===== src/rtl/ctrl_byte_fifo_if.sv =====
// ---------------------------------------------------------------------------
// ctrl_byte_fifo_if
// Byte path and status signals between the SPI byte receiver, the command
// byte FIFO and control_unit.
//   rx_byte/rx_valid      : bytes arriving from the SPI receiver
//   in_byte/in_ready/next : FIFO head handshake with control_unit
//   ctrl_idle             : control_unit sits in its READY state
//   clear_overflow        : clears the sticky overflow flag
//   fill                  : occupancy 0..DEPTH
//   overflow/underflow    : dropped byte (sticky) / pop on an empty head (pulse)
//   cmd_abort             : stalled partial command timed out (pulse)
// Modports: master = producer/consumer side, slave = FIFO.
// ---------------------------------------------------------------------------
interface ctrl_byte_fifo_if #(
    parameter int DEPTH = 16
);
    localparam int FW = $clog2(DEPTH) + 1;

    logic [7:0]    rx_byte;
    logic          rx_valid;
    logic [7:0]    in_byte;
    logic          in_ready;
    logic          next;
    logic          ctrl_idle;
    logic          clear_overflow;
    logic [FW-1:0] fill;
    logic          overflow;
    logic          underflow;
    logic          cmd_abort;

    modport master (
        output rx_byte, rx_valid, next, ctrl_idle, clear_overflow,
        input  in_byte, in_ready, fill, overflow, underflow, cmd_abort
    );

    modport slave (
        input  rx_byte, rx_valid, next, ctrl_idle, clear_overflow,
        output in_byte, in_ready, fill, overflow, underflow, cmd_abort
    );
endinterface


===== src/rtl/ctrl_byte_fifo.sv =====
// ---------------------------------------------------------------------------
// ctrl_byte_fifo
// Buffers command bytes from the SPI byte receiver and presents them to
// control_unit as a registered first-word-fall-through head. Absorbs SPI
// bursts while control_unit stalls, flags dropped bytes and spurious pops.
//
// Ports:
//   clk    : system clock
//   reset  : synchronous, active-high
//   bus    : ctrl_byte_fifo_if.slave (see interface header for signals)
//
// Parameters:
//   DEPTH          : entries, power of two, >= 2
//   TIMEOUT_CYCLES : idle cycles mid-command before cmd_abort
//
// Optional feature, macro CTRL_BYTE_FIFO_TIMEOUT_EN:
//   defined   - a 16-bit idle counter pulses cmd_abort when a partial command
//               has stalled for TIMEOUT_CYCLES cycles with nothing buffered
//   undefined - no counter, cmd_abort is tied low
// ---------------------------------------------------------------------------
module ctrl_byte_fifo #(
    parameter int DEPTH          = 16,
    parameter int TIMEOUT_CYCLES = 65535
) (
    input logic              clk,
    input logic              reset,
    ctrl_byte_fifo_if.slave  bus
);
    localparam int AW = $clog2(DEPTH);
    localparam int FW = AW + 1;

    logic [7:0]    mem_q [DEPTH];
    logic [AW-1:0] wr_ptr_q, rd_ptr_q, rd_ptr_nxt;
    logic [FW-1:0] fill_q, fill_d;
    logic          in_ready_q, in_ready_d;
    logic [7:0]    in_byte_q, in_byte_d;
    logic          overflow_q, overflow_d;
    logic          underflow_q;
    logic          full, empty, push, pop;

    assign full       = (fill_q == FW'(DEPTH));
    assign empty      = (fill_q == '0);
    assign pop        = bus.next & in_ready_q;
    // At full a simultaneous pop frees the slot being written.
    assign push       = bus.rx_valid & (~full | pop);
    assign rd_ptr_nxt = rd_ptr_q + AW'(1);

    always_comb begin
        fill_d = fill_q;
        case ({push, pop})
            2'b10:   fill_d = fill_q + FW'(1);
            2'b01:   fill_d = fill_q - FW'(1);
            default: fill_d = fill_q;
        endcase
    end

    always_comb begin
        overflow_d = overflow_q;
        // Set wins over clear when both occur in one cycle.
        if (bus.rx_valid && full && !pop) begin
            overflow_d = 1'b1;
        end else if (bus.clear_overflow) begin
            overflow_d = 1'b0;
        end
    end

    // Head register. Without a pop the head is reloaded from the read slot,
    // so a byte pushed into an empty FIFO appears one cycle after it is
    // stored. On a pop the following entry is shown at once; when the pop
    // takes the last stored byte, a byte pushed in the same cycle is
    // forwarded directly because it is not yet readable from mem_q.
    always_comb begin
        in_ready_d = in_ready_q;
        in_byte_d  = in_byte_q;
        if (pop) begin
            if (fill_q > FW'(1)) begin
                in_ready_d = 1'b1;
                in_byte_d  = mem_q[rd_ptr_nxt];
            end else if (push) begin
                in_ready_d = 1'b1;
                in_byte_d  = bus.rx_byte;
            end else begin
                in_ready_d = 1'b0;
            end
        end else if (!empty) begin
            in_ready_d = 1'b1;
            in_byte_d  = mem_q[rd_ptr_q];
        end else begin
            in_ready_d = 1'b0;
        end
    end

    // Storage array carries no reset; validity is tracked by the pointers.
    always_ff @(posedge clk) begin
        if (push && !reset) begin
            mem_q[wr_ptr_q] <= bus.rx_byte;
        end
    end

    always_ff @(posedge clk) begin
        if (reset) begin
            wr_ptr_q    <= '0;
            rd_ptr_q    <= '0;
            fill_q      <= '0;
            in_ready_q  <= 1'b0;
            in_byte_q   <= 8'h00;
            overflow_q  <= 1'b0;
            underflow_q <= 1'b0;
        end else begin
            if (push) begin
                wr_ptr_q <= wr_ptr_q + AW'(1);
            end
            if (pop) begin
                rd_ptr_q <= rd_ptr_nxt;
            end
            fill_q      <= fill_d;
            in_ready_q  <= in_ready_d;
            in_byte_q   <= in_byte_d;
            overflow_q  <= overflow_d;
            underflow_q <= bus.next & ~in_ready_q;
        end
    end

    assign bus.fill      = fill_q;
    assign bus.in_ready  = in_ready_q;
    assign bus.in_byte   = in_byte_q;
    assign bus.overflow  = overflow_q;
    assign bus.underflow = underflow_q;

`ifdef CTRL_BYTE_FIFO_TIMEOUT_EN
    logic [15:0] to_cnt_q, to_cnt_d;
    logic        abort_q, abort_d;

    // Counts only while a command is in progress and the FIFO is starved;
    // with bytes buffered the stall is control_unit's own and is not timed.
    always_comb begin
        to_cnt_d = to_cnt_q;
        abort_d  = 1'b0;
        if (bus.ctrl_idle || bus.rx_valid) begin
            to_cnt_d = '0;
        end else if (empty) begin
            if (to_cnt_q == 16'(TIMEOUT_CYCLES - 1)) begin
                to_cnt_d = '0;
                abort_d  = 1'b1;
            end else begin
                to_cnt_d = to_cnt_q + 16'd1;
            end
        end
    end

    always_ff @(posedge clk) begin
        if (reset) begin
            to_cnt_q <= '0;
            abort_q  <= 1'b0;
        end else begin
            to_cnt_q <= to_cnt_d;
            abort_q  <= abort_d;
        end
    end

    assign bus.cmd_abort = abort_q;
`else
    logic unused_timeout;
    assign unused_timeout = bus.ctrl_idle & (TIMEOUT_CYCLES != 0);
    assign bus.cmd_abort  = 1'b0;
`endif

endmodule


===== src/flat_wrapper.sv =====
// flat-port wrapper written by rule: the top's interface ports become plain ports
module ctrl_byte_fifo_flat 
#(
    parameter int DEPTH          = 16,
    parameter int TIMEOUT_CYCLES = 65535
)
  (clk, reset, bus_rx_byte, bus_rx_valid, bus_next, bus_ctrl_idle, bus_clear_overflow, bus_in_byte, bus_in_ready, bus_fill, bus_overflow, bus_underflow, bus_cmd_abort);
  ctrl_byte_fifo_if #(.DEPTH(DEPTH)) bus_i ();
  input logic clk;
  input logic reset;
  input wire logic [$bits(bus_i.rx_byte)-1:0] bus_rx_byte;
  input wire logic [$bits(bus_i.rx_valid)-1:0] bus_rx_valid;
  input wire logic [$bits(bus_i.next)-1:0] bus_next;
  input wire logic [$bits(bus_i.ctrl_idle)-1:0] bus_ctrl_idle;
  input wire logic [$bits(bus_i.clear_overflow)-1:0] bus_clear_overflow;
  output wire logic [$bits(bus_i.in_byte)-1:0] bus_in_byte;
  output wire logic [$bits(bus_i.in_ready)-1:0] bus_in_ready;
  output wire logic [$bits(bus_i.fill)-1:0] bus_fill;
  output wire logic [$bits(bus_i.overflow)-1:0] bus_overflow;
  output wire logic [$bits(bus_i.underflow)-1:0] bus_underflow;
  output wire logic [$bits(bus_i.cmd_abort)-1:0] bus_cmd_abort;
  assign bus_i.rx_byte = bus_rx_byte;
  assign bus_i.rx_valid = bus_rx_valid;
  assign bus_i.next = bus_next;
  assign bus_i.ctrl_idle = bus_ctrl_idle;
  assign bus_i.clear_overflow = bus_clear_overflow;
  assign bus_in_byte = bus_i.in_byte;
  assign bus_in_ready = bus_i.in_ready;
  assign bus_fill = bus_i.fill;
  assign bus_overflow = bus_i.overflow;
  assign bus_underflow = bus_i.underflow;
  assign bus_cmd_abort = bus_i.cmd_abort;
  ctrl_byte_fifo #(.DEPTH(DEPTH), .TIMEOUT_CYCLES(TIMEOUT_CYCLES)) u_core (.clk(clk), .reset(reset), .bus(bus_i));
endmodule

===== config.mk =====
export PLATFORM = asap7
export DESIGN_NAME = ctrl_byte_fifo_flat
export DESIGN_NICKNAME = d
export VERILOG_FILES = /design/src/rtl/ctrl_byte_fifo_if.sv /design/src/rtl/ctrl_byte_fifo.sv /design/src/flat_wrapper.sv
export SDC_FILE = /design/constraint.sdc
export NUM_CORES = 1
export LEC_CHECK = 0
export BUFFER_PORTS_ARGS = -buffer_cell BUFx2_ASAP7_75t_R
export CORE_ASPECT_RATIO = 1.25
export CORE_MARGIN = 1
export CORE_UTILIZATION = 55
export CORNER = BC
export CTS_BUF_LIST = BUFx8_ASAP7_75t_R
export CTS_CLUSTER_DIAMETER = 10
export CTS_CLUSTER_SIZE = 28
export DETAILED_ROUTE_END_ITERATION = 6
export MAX_ROUTING_LAYER = M5
export PLACE_DENSITY = 0.73
export SYNTH_ARGS = -nofsm -noshare
export SYNTH_HDL_FRONTEND = slang
export SYNTH_SLANG_ARGS = --single-unit

===== constraint.sdc =====
# times in ps, capacitances in fF
create_clock -name clk -period 288 [get_ports clk]
set_clock_uncertainty 5 [all_clocks]
set_input_delay 57.6 -clock clk [delete_from_list [all_inputs] [get_ports clk]]
set_output_delay 57.6 -clock clk [all_outputs]
set_load 1 [all_outputs]

* Word-level counts from Yosys, hierarchy flattened
Memory sizes are Yosys's and may differ from the RTL's. A register that Yosys moved wholly into a read port is not among the register bits.
Cells that the tools add are included.
** Storage, ports and cells
- Flip-flop bits (word level) :: 24
- Latch bits :: 0
- ROM bits :: 0
- Memories kept :: 1
- Input bits :: 14
- Bits in writable memories :: 128
** Memories
- u_core.mem_q :: depth 16, width 8, rd ports 2, clocked after Yosys merged registers in 1, write ports 1, line ctrl_byte_fifo.sv:32 : logic [7:0] mem_q [DEPTH];
** Operators by class
- Muxes and demuxes :: 15
- Shifts and indexed selects :: 0
- Multipliers :: 0
- Reductions and logical operators :: 9
- $lt $le $gt $ge :: 1
- Eq/ne operators :: 5
- Div/mod/pow operators :: 0
- $add $sub $neg :: 4
- Bitwise logic cells :: 6
** Operators by type and width (number)
- two-way mux 8 bit :: 4
- one-hot mux 5 bit (2 select lines) :: 1
- adder 4 x 1 -> 4 bit (second input constant) :: 2
- two-way mux 1 bit :: 8
- two-way mux 4 bit :: 2
- adder 5 x 1 -> 5 bit (second input constant) :: 1
- == test 5 bit (second input constant) :: 1
- greater-than comparator 5 x 1 -> 1 bit (second input constant) :: 1
- zero test 5 bit :: 1
- subtractor 5 x 1 -> 5 bit (second input constant) :: 1
- nonzero test 2 bit :: 2
- bitwise AND 1 bit :: 3
- logical AND 1 bit :: 3
- inequality test 3 x 2 -> 1 bit (second input constant) :: 1
- == test 2 x 1 -> 1 bit (second input constant) :: 1
- == test 2 bit (second input constant) :: 1
- zero test 1 bit :: 2
- inequality test 2 bit (second input constant) :: 1
- NOT 1 bit :: 2
- AND reduction 2 bit :: 1
- OR 1 bit :: 1

* Logic depth before layout (Yosys ltp)
Gate-level depths: netlist of the first run.
- Depth in word-level cells :: 7
- Gate-level depth with buffers :: 9
- Depth with buffers taken out :: 6

* Worst setup path before layout of the first run
No wires, ideal clock.
- Path type :: register -> register
- From :: reg u_core.fill_q[1], in the netlist u_core.bus.fill[1]
- To :: mem u_core.mem_q[0][6]
- Clock period less this slack :: 243.4 ps
- Arrival :: 223.3 ps
- Cell stages (with the launch flop) :: 9
- Library setup time :: 15.0 ps
- Path slack :: 44.6 ps
- Cells stage by stage :: DFFHQNx1 > AND3x2 > AND3x2 > AOI211x1 > BUFx6f > AND5x2 > BUFx6f > NOR2x1 > AO21x2
** On the way
- Word-level cells in the longest chain between the ends :: 7
** RTL lines
- from (decl) :: line ctrl_byte_fifo.sv:34 : logic [FW-1:0] fill_q, fill_d;
- from (signal assigned) :: line ctrl_byte_fifo.sv:116 : fill_q <= fill_d;
- == test 5 bit :: line ctrl_byte_fifo.sv:41 : assign full = (fill_q == FW'(DEPTH));
- NOT 1 bit :: line ctrl_byte_fifo.sv:45 : assign push = bus.rx_valid & (~full | pop);
- OR 1 bit :: line ctrl_byte_fifo.sv:45
- bitwise AND 1 bit :: line ctrl_byte_fifo.sv:45
- logical AND 1 bit :: line ctrl_byte_fifo.sv:95 : if (push && !reset) begin
- two-way mux 1 bit :: line ctrl_byte_fifo.sv:95
- two-way mux 1 bit (not written as such) :: line ctrl_byte_fifo.sv:96 : mem_q[wr_ptr_q] <= bus.rx_byte;
- to (decl) :: line ctrl_byte_fifo.sv:32
No other way between the ends.

* Worst setup path after layout of the first run
- From :: reg u_core.fill_q[1], in the netlist u_core.bus.fill[1]
- To :: mem u_core.mem_q[9][3]
The elaborated chain is that of the path after synthesis.

==> key figures, run 1 <==
Outcome
  – Outcome: finished, final reports clean

CTS
  – Number of buffers created by CTS: 17
  – CTS tree: built
  – Setup Buffers After CTS: 0
  – Htree depth: 4
  – Insertion delay to the later sink of the worst-skew pair: 50 ps
  – Hold Buf Count CTS: 0
  – Clock Sinks: 156
  – Clk buf depth: 2
  – Root Buffer Master: BUFx8
  – CTS resizes: 0
  – Worst-path clk slew: 15 ps

Cells and area
  – Final Cell Area: 132 sq um
  – Layout cell share with drive strength beyond 1: 27.4%
  – Leading cell type in the layout, fill and taps excluded: NOR2x1
  – Layout net count: 1051
  – Layout Cells excl Fill: 1172
  – Number of antenna diodes: 0
  – Commonest non-fill, non-tap cells in the layout: NOR2x1 (157), DFFHQNx1 (154), AO21x1 (143)
  – Area Overhead vs Synth: 2.92%
  – Core Util, Final: 57.8%

Synth
  – Synthesized Nets: 1072
  – Area share of the largest cell type after synthesis: 35.6%
  – Post-synth top area cell: DFFHQNx1
  – Yosys Warn Count: 1
  – Synth Flop Type: DFFHQNx1
  – Sequential fraction of the synthesis area: 35.6%
  – Synth Cell Area: 128 sq um
  – Count of cell types in the netlist: 33
  – Asr flop ratio synth: 0%
  – Syn Area/Cell: 0.121 sq um
  – Mapped Cells: 1058
  – Register bit total from synthesis: 156
  – Top post-synthesis cells by area: DFFHQNx1 (36%), NOR2x1 (11%), AO21x1 (9.8%)

Hold path
  – Hold Startpoint: reset
  – Class of the worst hold path: primary input to register

Timing
  – Maximum clock frequency: 4090 MHz
  – Slew Viols, Final: 0
  – Worst-case headroom to the max-slew limit: 63.9%
  – Worst Tran Pin Value: 116 ps
  – Final setup viols: 0
  – Hold Violations, Final: 0
  – Final setup TNS: 0 ps
  – RSZ-0062 raised after global routing: false
  – Final period util: 84.9%
  – Fin crit period: 244 ps

Placement
  – Placement Cell Area: 128 sq um
  – Final GP Congestion: 0.624
  – Placed instance count: 1142
  – DP Wirelength: 1.87 mm
  – IO buf count: 28

Worst setup path
  – Crit path max fanout: 16
  – CP startpoint kind: register
  – Worst EP arrival: 279 ps
  – Crit path max-delay family: simple AND/OR/NAND/NOR gates
  – CP Launch Point: u_core.bus.fill[1]
  – CP dominant cell by count: AND3x2
  – Crit path largest cell delay: 49 ps
  – Required time of the critical path: 323 ps
  – CP cell instances: AND3x2, AND3x2, AOI211x1, BUFx3, AND3x1, BUFx6f, NOR2x1, AO21x1
  – WS Path Type: register to register
  – Worst Path Buf+Inv: 2
  – Worst setup EP type: register
  – Critical path's slowest cell: DFFHQNx1
  – FF-to-FF Start: u_core.bus.fill[1]

Routing
  – Routed WL: 2.78 mm
  – Initial DRT Pass Iterations: 6
  – Post-DR wirelength/cell: 2.37 um
  – Number of vias per cell: 7.70
  – DR vias: 9027
  – Drt drc: 0
  – ANT nets after route: 0
  – Drt first-iter violations: 257

Flow run
  – Number of max-cap violations: 0

Die
  – Core area: 228 sq um
  – Die H: 19.0 um
  – Rows: 62
  – Die area: 298 sq um
  – Initial cell density of the core: 56.1%
  – Die width: 15.6 um
  – Top-Level Pins: 31

Global route
  – Largest net degree at the start of global routing: 61
  – Total GRT Usage: 14.9%
  – GRT overflow: 0
  – Vias in the first global route: 7901
  – First-pass GRT wire length: 4.23 mm

Power and ir drop
  – Lkg Pwr: 86.4 nW
  – Overall Power: 2.55 mW
  – VDD IR max: 6.62 mV
  – Cell area power density: 19400 nW/um^2
==> kinds of logic (layout without fill, tap and decap cells) <==
logic type	after synthesis	count (layout)	synth area share (%)
simple gates	350	350	24.6
compound gates	322	322	27.4
buf+inv	215	205	10.6
flops	156	156	35.6
xor+xnor	14	14	1.76
other cells	1	1	0.0342
==> synthesized netlist by cell type, types with 2 or more instances <==
| library cell | number |
|---|---|
| AO21x2 | 5 |
| NOR2x1 | 157 |
| AOI22x1 | 4 |
| OA21x2 | 7 |
| DFFHQNx1 | 156 |
| AND3x1 | 20 |
| INVx1 | 124 |
| AO21x1 | 143 |
| BUFx2 | 58 |
| AND2x2 | 53 |
| AOI211x1 | 2 |
| OA33x2 | 16 |
| AO221x1 | 24 |
| AND4x1 | 2 |
| AND4x2 | 9 |
| AOI221x1 | 4 |
| AOI21x1 | 2 |
| NAND2x1 | 101 |
| BUFx3 | 12 |
| XNOR2x2 | 13 |
| OA211x2 | 96 |
| OAI21x1 | 2 |
| INVx2 | 2 |
| AO32x1 | 16 |
| BUFx6f | 19 |
| AND3x2 | 2 |
| AND5x2 | 2 |
| OR3x1 | 2 |
==> registers in the layout, summed over array words and instances, names as in the netlist, named ones only <==
| signal | count |
|---|---|
| u_core.bus.overflow | 1 |
| u_core.bus.fill | 5 |
| u_core.mem_q | 128 |
| u_core.bus.in_ready | 1 |
| u_core.wr_ptr_q | 4 |
| u_core.bus.underflow | 1 |
| u_core.rd_ptr_q | 4 |
| u_core.bus.in_byte | 8 |
==> path summary, 6_finish.rpt <==
path,end,slack (ps),cells past startpoint
setup / recovery,u_core.mem_q[9][3],44,8
hold / removal,u_core.wr_ptr_q[1],17,2
setup reg to reg,u_core.mem_q[9][3],44,8
hold reg to reg,u_core.bus.underflow,36,1
==> report_power, final <==
part	total, mW	internal [mW]	switching (mW)	leakage [nW]
registers	1.16	1.04	0.127	21.6
clock network	0.623	0.302	0.321	3.38
logic	0.764	0.397	0.367	61.4
total	2.55	1.74	0.814	86.4
==> area by class of cell <==
| cell class | instances | area, sq um |
|---|---|---|
| Clock inverter | 12 | 0.919 |
| Inverter | 126 | 5.54 |
| Timing Repair Buffer | 49 | 4.05 |
| Tap cell | 124 | 3.62 |
| Fill cell | 1219 | 96.2 |
| Multi-Input combinational cell | 686 | 68.7 |
| Tie cell | 1 | 0.0437 |
| Sequential cell | 156 | 45.5 |
| Clock buffer | 18 | 3.15 |
==> through the flow <==
stage                     hold slack [ps]  setup slack (ps)
after global routing                 15.0              38.6
after detailed placement             34.2              44.5
after floorplan                      33.2              44.6
after CTS                            14.3              44.5
final                                16.9              43.6
after global placement               35.4              46.7
==> metal layers <==
metal	wire length [um]	up-vias	track usage, %	part of all wire [%]
M1	-	3538	-	-
M2	1050	4938	26.5	38
M3	1400	511	24.0	50
M4	273	40	2.31	9.8
M5	64	0	2.58	2.3
M6	0	0	-	0
M7	0	-	-	0
==> worst register-to-register path, delay by kind of cell (launching register included) <==
kind                   cells  stage delay [ps]
AND/OR/NAND/NOR            4              102
buffers and inverters      2               51
flip-flops                 1               49
AO/OA/AOI/OAI              2               27
Note: power is estimated with default switching activity, not from simulation.
==> run 2, diff against run 1 <==
--- a/config.mk
+++ b/config.mk
@@ -15,7 +15,7 @@
 export CTS_CLUSTER_SIZE = 28
 export DETAILED_ROUTE_END_ITERATION = 6
 export MAX_ROUTING_LAYER = M5
-export PLACE_DENSITY = 0.73
+export PLACE_DENSITY = 0.76
 export SYNTH_ARGS = -nofsm -noshare
 export SYNTH_HDL_FRONTEND = slang
 export SYNTH_SLANG_ARGS = --single-unit
==> constraint.sdc (replaced) <==
# times in ps, capacitances in fF
create_clock -name clk -period 200 [get_ports clk]
set_clock_uncertainty 5 [all_clocks]
set_input_delay 40 -clock clk [delete_from_list [all_inputs] [get_ports clk]]
set_output_delay 40 -clock clk [all_outputs]
set_load 1 [all_outputs]
==> key figures, run 2 (same netlist as run 1, synthesis figures left out) <==
Flow run
  – Number of max-cap violations: 0

Hold path
  – Hold EP: u_core.bus.fill[2]
  – Class of the worst hold path: primary input to register
  – Hold Startpoint: reset
  – Hold path depth: 3

Worst setup path
  – FF-to-FF Start: u_core.rd_ptr_q[0]
  – Worst EP arrival: 245 ps
  – WS Path Type: register to register
  – FF-to-FF setup slack: -9 ps
  – Reg2reg end: u_core.bus.in_byte[3]
  – CP Launch Point: u_core.rd_ptr_q[0]
  – Required time of the critical path: 236 ps
  – CP startpoint kind: register
  – Worst setup EP type: register
  – FF-to-FF path depth: 8
  – Crit path max fanout: 31

CTS
  – CTS tree: built
  – Worst-path clk slew: 15 ps
  – Root Buffer Master: BUFx8
  – Htree depth: 4
  – Number of buffers created by CTS: 17
  – Clock Sinks: 156
  – Clk buf depth: 2
  – Insertion delay to the later sink of the worst-skew pair: 50 ps

Cells and area
  – Multi-input logic area: 71.1 sq um
  – Commonest non-fill, non-tap cells in the layout: DFFHQNx1 (153), AO21x1 (143), NOR2x1 (134)
  – Largest register FFs: 128
  – Number of antenna diodes: 0
  – Layout net count: 1125
  – Leading cell type in the layout, fill and taps excluded: DFFHQNx1
  – Storage cell area: 45.5 sq um
  – Number of fill cells: 1171
  – Area Overhead vs Synth: 11.4%
  – Top reg by flops: u_core.mem_q
  – Core Util, Final: 62.5%
  – Layout cell share with drive strength beyond 1: 34.9%
  – Final Cell Area: 142 sq um

Die
  – Die width: 15.6 um
  – Initial cell density of the core: 56.1%
  – Die area: 298 sq um
  – Core area: 228 sq um
  – Top-Level Pins: 31
  – Rows: 62
  – Die H: 19.0 um

Power and ir drop
  – Clock power frac: 23.1%
  – Sw Pwr: 1.22 mW
  – Comb pwr share: 32.9%
  – Cell area power density: 26800 nW/um^2
  – Sw Ratio: 32.0%
  – Share of power burned in registers: 44.1%
  – Lkg Pwr: 101 nW
  – VDD IR max: 9.77 mV
  – Internal Power: 2.60 mW

Routing
  – Routed WL: 2.84 mm
  – Routed wl M4: 302 um
  – DR WL M3: 1.48 mm
  – Drt drc: 0
  – ANT nets after route: 0
  – DR vias: 9403
  – DRT M2 WL: 991 um
  – Post-DR wirelength/cell: 2.28 um
  – Drt first-iter violations: 269
  – Number of vias per cell: 7.53
  – Initial DRT Pass Iterations: 4

Global route
  – Total GRT Usage: 14.8%
  – First-pass GRT wire length: 4.27 mm
  – GRT overflow: 0
  – Vias in the first global route: 8282
  – Largest net degree at the start of global routing: 33

Timing
  – RSZ-0062 raised after global routing: true
  – Worst-case headroom to the max-slew limit: 77.0%
  – Final period util: 105%
  – Hold Violations, Final: 0
  – Final WS setup: -9.02 ps
  – Fin crit period: 209 ps
  – Worst Tran Pin Value: 73.5 ps
  – Final setup viols: 54
  – Maximum clock frequency: 4780 MHz
  – Slew Viols, Final: 0

Outcome
  – Outcome: complete, but fails checks
  – Failing checks: negative setup slack

Placement
  – DP Wirelength: 2.01 mm
  – Final GP Congestion: 0.637
  – IO buf count: 28
  – Placement Cell Area: 136 sq um
## run 2: timing repair
item,in CTS,in global routing
hold buffers,2,0
gates resized for setup,6,16
hold endpoints to repair,2,0
pin swaps,2,14
setup endpoints to repair,40,124
setup buffers,2,3
cloned,0,2
## run 2: how the worst max path moves through the flow
stage | endpoint | slack (ps) | cells after the start
floorplan | u_core.mem_q[12][1] | -36 | 9
global placement | u_core.bus.in_byte[0] | -8 | 6
detailed placement | u_core.bus.in_byte[6] | -11 | 6
CTS | u_core.mem_q[0][1] | -5 | 7
global route | u_core.bus.in_byte[3] | -14 | 8
finish | u_core.bus.in_byte[3] | -9 | 8
## run 2: layer usage
| metal | GRT usage, % | vias to the layer above | share of wire [%] |
|---|---|---|---|
| M1 | - | 3696 | - |
| M2 | 25.5 | 5081 | 35 |
| M3 | 24.1 | 575 | 52 |
| M4 | 2.63 | 51 | 11 |
| M5 | 2.80 | 0 | 2.4 |
| M6 | - | 0 | 0 |
| M7 | - | - | 0 |
## run 2: worst max-delay path: stages, from the launching register on
cell	delay [ps]
DFFHQNx2	42
BUFx6f	19
BUFx12f	18
NAND2x1	15
OA211x2	22
NOR2x1	9
AO221x1	22
AOI22x1	10
AO221x1	19
## run 2: power by group through the flow
stage / sequential [mW] / combinational (mW) / clock (mW)
finish: 1.68 / 1.25 / 0.881
CTS: 1.68 / 1.23 / 0.884
global placement: 1.72 / 1.20 / 0
global route: 1.69 / 1.30 / 0.912
detailed placement: 1.72 / 1.21 / 0
floorplan: 1.69 / 0.993 / 0
## run 2: layout make-up
| class | count | area share [%] |
|---|---|---|
| multi-input cells | 688 | 49.9 |
| flip-flops and latches | 156 | 32.0 |
| repair buffers | 121 | 8.74 |
| inverters | 126 | 3.93 |
| well taps | 124 | 2.54 |
| clock buffers | 17 | 2.09 |
| clock inverters | 15 | 0.757 |
| tie cells | 1 | 0.0307 |
## run 2: stage by stage
step	hold slack (ps)	power [mW]	setup slack (ps)	TNS (ps)	cells
after floorplan	33.2	2.69	-35.8	-2339	1058
after global placement	34.5	2.92	-7.95	-116	1207
after detailed placement	34.5	2.93	-10.8	-228	1207
after CTS	7.52	3.79	-4.51	-57.2	1243
after global routing	6.42	3.91	-13.9	-512	1248
final	8.91	3.82	-9.02	-130	1248
==> run 3, diff against run 2 <==
--- a/config.mk
+++ b/config.mk
@@ -5,9 +5,10 @@
 export SDC_FILE = /design/constraint.sdc
 export NUM_CORES = 1
 export LEC_CHECK = 0
+export ABC_CLOCK_PERIOD_IN_PS = 185
 export BUFFER_PORTS_ARGS = -buffer_cell BUFx2_ASAP7_75t_R
 export CORE_ASPECT_RATIO = 1.25
-export CORE_MARGIN = 1
+export CORE_MARGIN = 0.5
 export CORE_UTILIZATION = 55
 export CORNER = BC
 export CTS_BUF_LIST = BUFx8_ASAP7_75t_R
==> constraint.sdc (replaced) <==
# times in ps, capacitances in fF
create_clock -name clk -period 185 [get_ports clk]
set_clock_uncertainty 5 [all_clocks]
set_input_delay 37 -clock clk [delete_from_list [all_inputs] [get_ports clk]]
set_output_delay 37 -clock clk [all_outputs]
set_load 1 [all_outputs]
==> key figures, run 3 (same netlist as run 1, synthesis figures left out) <==
Outcome
  – Outcome: complete, but fails checks
  – Failing checks: negative setup slack

Cells and area
  – Number of fill cells: 1175
  – Commonest non-fill, non-tap cells in the layout: DFFHQNx1 (153), AO21x1 (142), NOR2x1 (135)
  – Final Cell Area: 148 sq um
  – Leading cell type in the layout, fill and taps excluded: DFFHQNx1
  – Top reg by flops: u_core.mem_q
  – Layout cell share with drive strength beyond 1: 36.4%
  – Layout net count: 1147
  – Largest register FFs: 128
  – Area Overhead vs Synth: 15.6%
  – Number of antenna diodes: 0

CTS
  – Clk buf depth: 2
  – Worst-path clk slew: 16 ps
  – Number of buffers created by CTS: 17
  – Root Buffer Master: BUFx8
  – CTS tree: built
  – Clock Sinks: 156
  – Htree depth: 4
  – Insertion delay to the later sink of the worst-skew pair: 50 ps

Worst setup path
  – Required time of the critical path: 221 ps
  – Crit path largest cell delay: 40 ps
  – Worst Path Buf+Inv: 2
  – Crit path max fanout: 18
  – CP startpoint kind: register
  – Crit path max-delay family: simple AND/OR/NAND/NOR gates
  – Worst EP arrival: 242 ps
  – CP dominant cell by count: BUFx6f
  – CP cell instances: AND3x2, AND3x4, AOI211x1, BUFx6f, AND3x1, BUFx6f, NOR2x1, AO21x1
  – Critical path's slowest cell: DFFHQNx1
  – Worst setup EP type: register
  – WS Path Type: register to register

Die
  – Top-Level Pins: 31
  – Die H: 18.0 um
  – Initial cell density of the core: 56.3%
  – Rows: 62
  – Die area: 264 sq um
  – Die width: 14.6 um
  – Core area: 227 sq um

Routing
  – Routed WL: 3.05 mm
  – Top sig layer: M5
  – Drt first-iter violations: 322
  – Initial DRT Pass Iterations: 4
  – Routed wl M4: 320 um
  – Number of vias per cell: 7.69
  – ANT nets after route: 0
  – DR vias: 9771
  – Drt drc: 0
  – DR WL M3: 1.64 mm
  – DRT M2 WL: 1.04 mm
  – Post-DR wirelength/cell: 2.40 um

Flow run
  – Number of max-cap violations: 0

Power and ir drop
  – Comb pwr share: 34.5%
  – Clock power frac: 23.6%
  – Sw Pwr: 1.41 mW
  – Internal Power: 2.91 mW
  – Sw Ratio: 32.7%
  – VDD IR max: 11.5 mV
  – Lkg Pwr: 110 nW
  – Share of power burned in registers: 41.9%
  – Overall Power: 4.32 mW
  – Cell area power density: 29300 nW/um^2

Global route
  – First-pass GRT wire length: 4.52 mm
  – Largest net degree at the start of global routing: 33
  – GRT overflow: 0
  – Total GRT Usage: 18.2%
  – Vias in the first global route: 8587

Timing
  – Final period util: 111%
  – Maximum clock frequency: 4860 MHz
  – RSZ-0062 raised after global routing: true
  – Slew Viols, Final: 0
  – Fin crit period: 206 ps
  – Hold Violations, Final: 0
  – Final setup TNS: -1967 ps
  – Final WS setup: -20.6 ps
  – Worst Tran Pin Value: 63.8 ps
  – Worst-case headroom to the max-slew limit: 80.0%
  – Final setup viols: 136

Placement
  – IO buf count: 28
  – Placement Cell Area: 139 sq um
  – DP Wirelength: 2.05 mm
  – Final GP Congestion: 0.622

Hold path
  – Class of the worst hold path: primary input to register
-- run 3: cell types whose count changed in the layout (fill, tap and decap cells not counted), sizes merged --
| cell | change |
|---|---|
| BUF | +22 |
| INV | -2 |
| CKINVDC | +2 |
-- run 3: per-layer routing --
metal	vias up	GRT usage [%]
M1	3740	-
M2	5317	31.4
M3	651	31.0
M4	63	2.50
M5	0	2.57
M6	0	-
M7	-	-
-- run 3: tightest hold or removal path, cell delays in order --
cell    delay (ps)
BUFx2           12
BUFx3           15
NOR3x1           8
-- run 3: final timing paths --
check / slack, ps / end / depth (start not counted) / startpoint
worst min-delay path: 6 / u_core.wr_ptr_q[1] / 3 / reset
worst max-delay path: -21 / u_core.mem_q[13][2] / 8 / u_core.bus.fill[3]
worst min register to register: 35 / u_core.bus.underflow / 1 / u_core.bus.in_ready
worst max register to register: -21 / u_core.mem_q[13][2] / 8 / u_core.bus.fill[3]
-- run 3: power by group through the flow --
stage               Clock (mW)  Combinational (mW)  Sequential [mW]
floorplan                    0                1.10             1.83
global placement             0                1.33             1.85
detailed placement           0                1.34             1.85
CTS                       1.02                1.43             1.81
global route              1.06                1.54             1.82
finish                    1.02                1.49             1.81
-- run 3: through the flow --
| step | utilization [%] | setup slack, ps | std cells | hold slack, ps |
|---|---|---|---|---|
| final | 65.2 | -20.6 | 1270 | 5.82 |
| after global routing | 65.2 | -25.0 | 1270 | 5.32 |
| after CTS | 64.5 | -15.8 | 1263 | 4.60 |
| after detailed placement | 61.2 | -20.8 | 1217 | 34.6 |
| after global placement | 61.2 | -19.6 | 1217 | 34.5 |
| after floorplan | - | -50.8 | 1058 | 32.0 |
-- run 3: layout make-up --
cell class	count	area [sq um]	area share (%)
well taps	124	3.62	2.45
inverters	126	5.60	3.79
multi-input cells	688	70.8	47.9
repair buffers	143	17.4	11.8
clock inverters	15	1.82	1.23
flip-flops and latches	156	45.5	30.8
tie cells	1	0.0437	0.0296
clock buffers	17	2.97	2.01
-- run 3: repair_timing --
action | in CTS | in global routing
pin swaps | 2 | 23
gates resized for setup | 22 | 20
gates cloned | 8 | 8
setup endpoints to repair | 138 | 140
hold endpoints to repair | 2 | 0
setup buffers | 5 | 0
hold buffers | 2 | 0
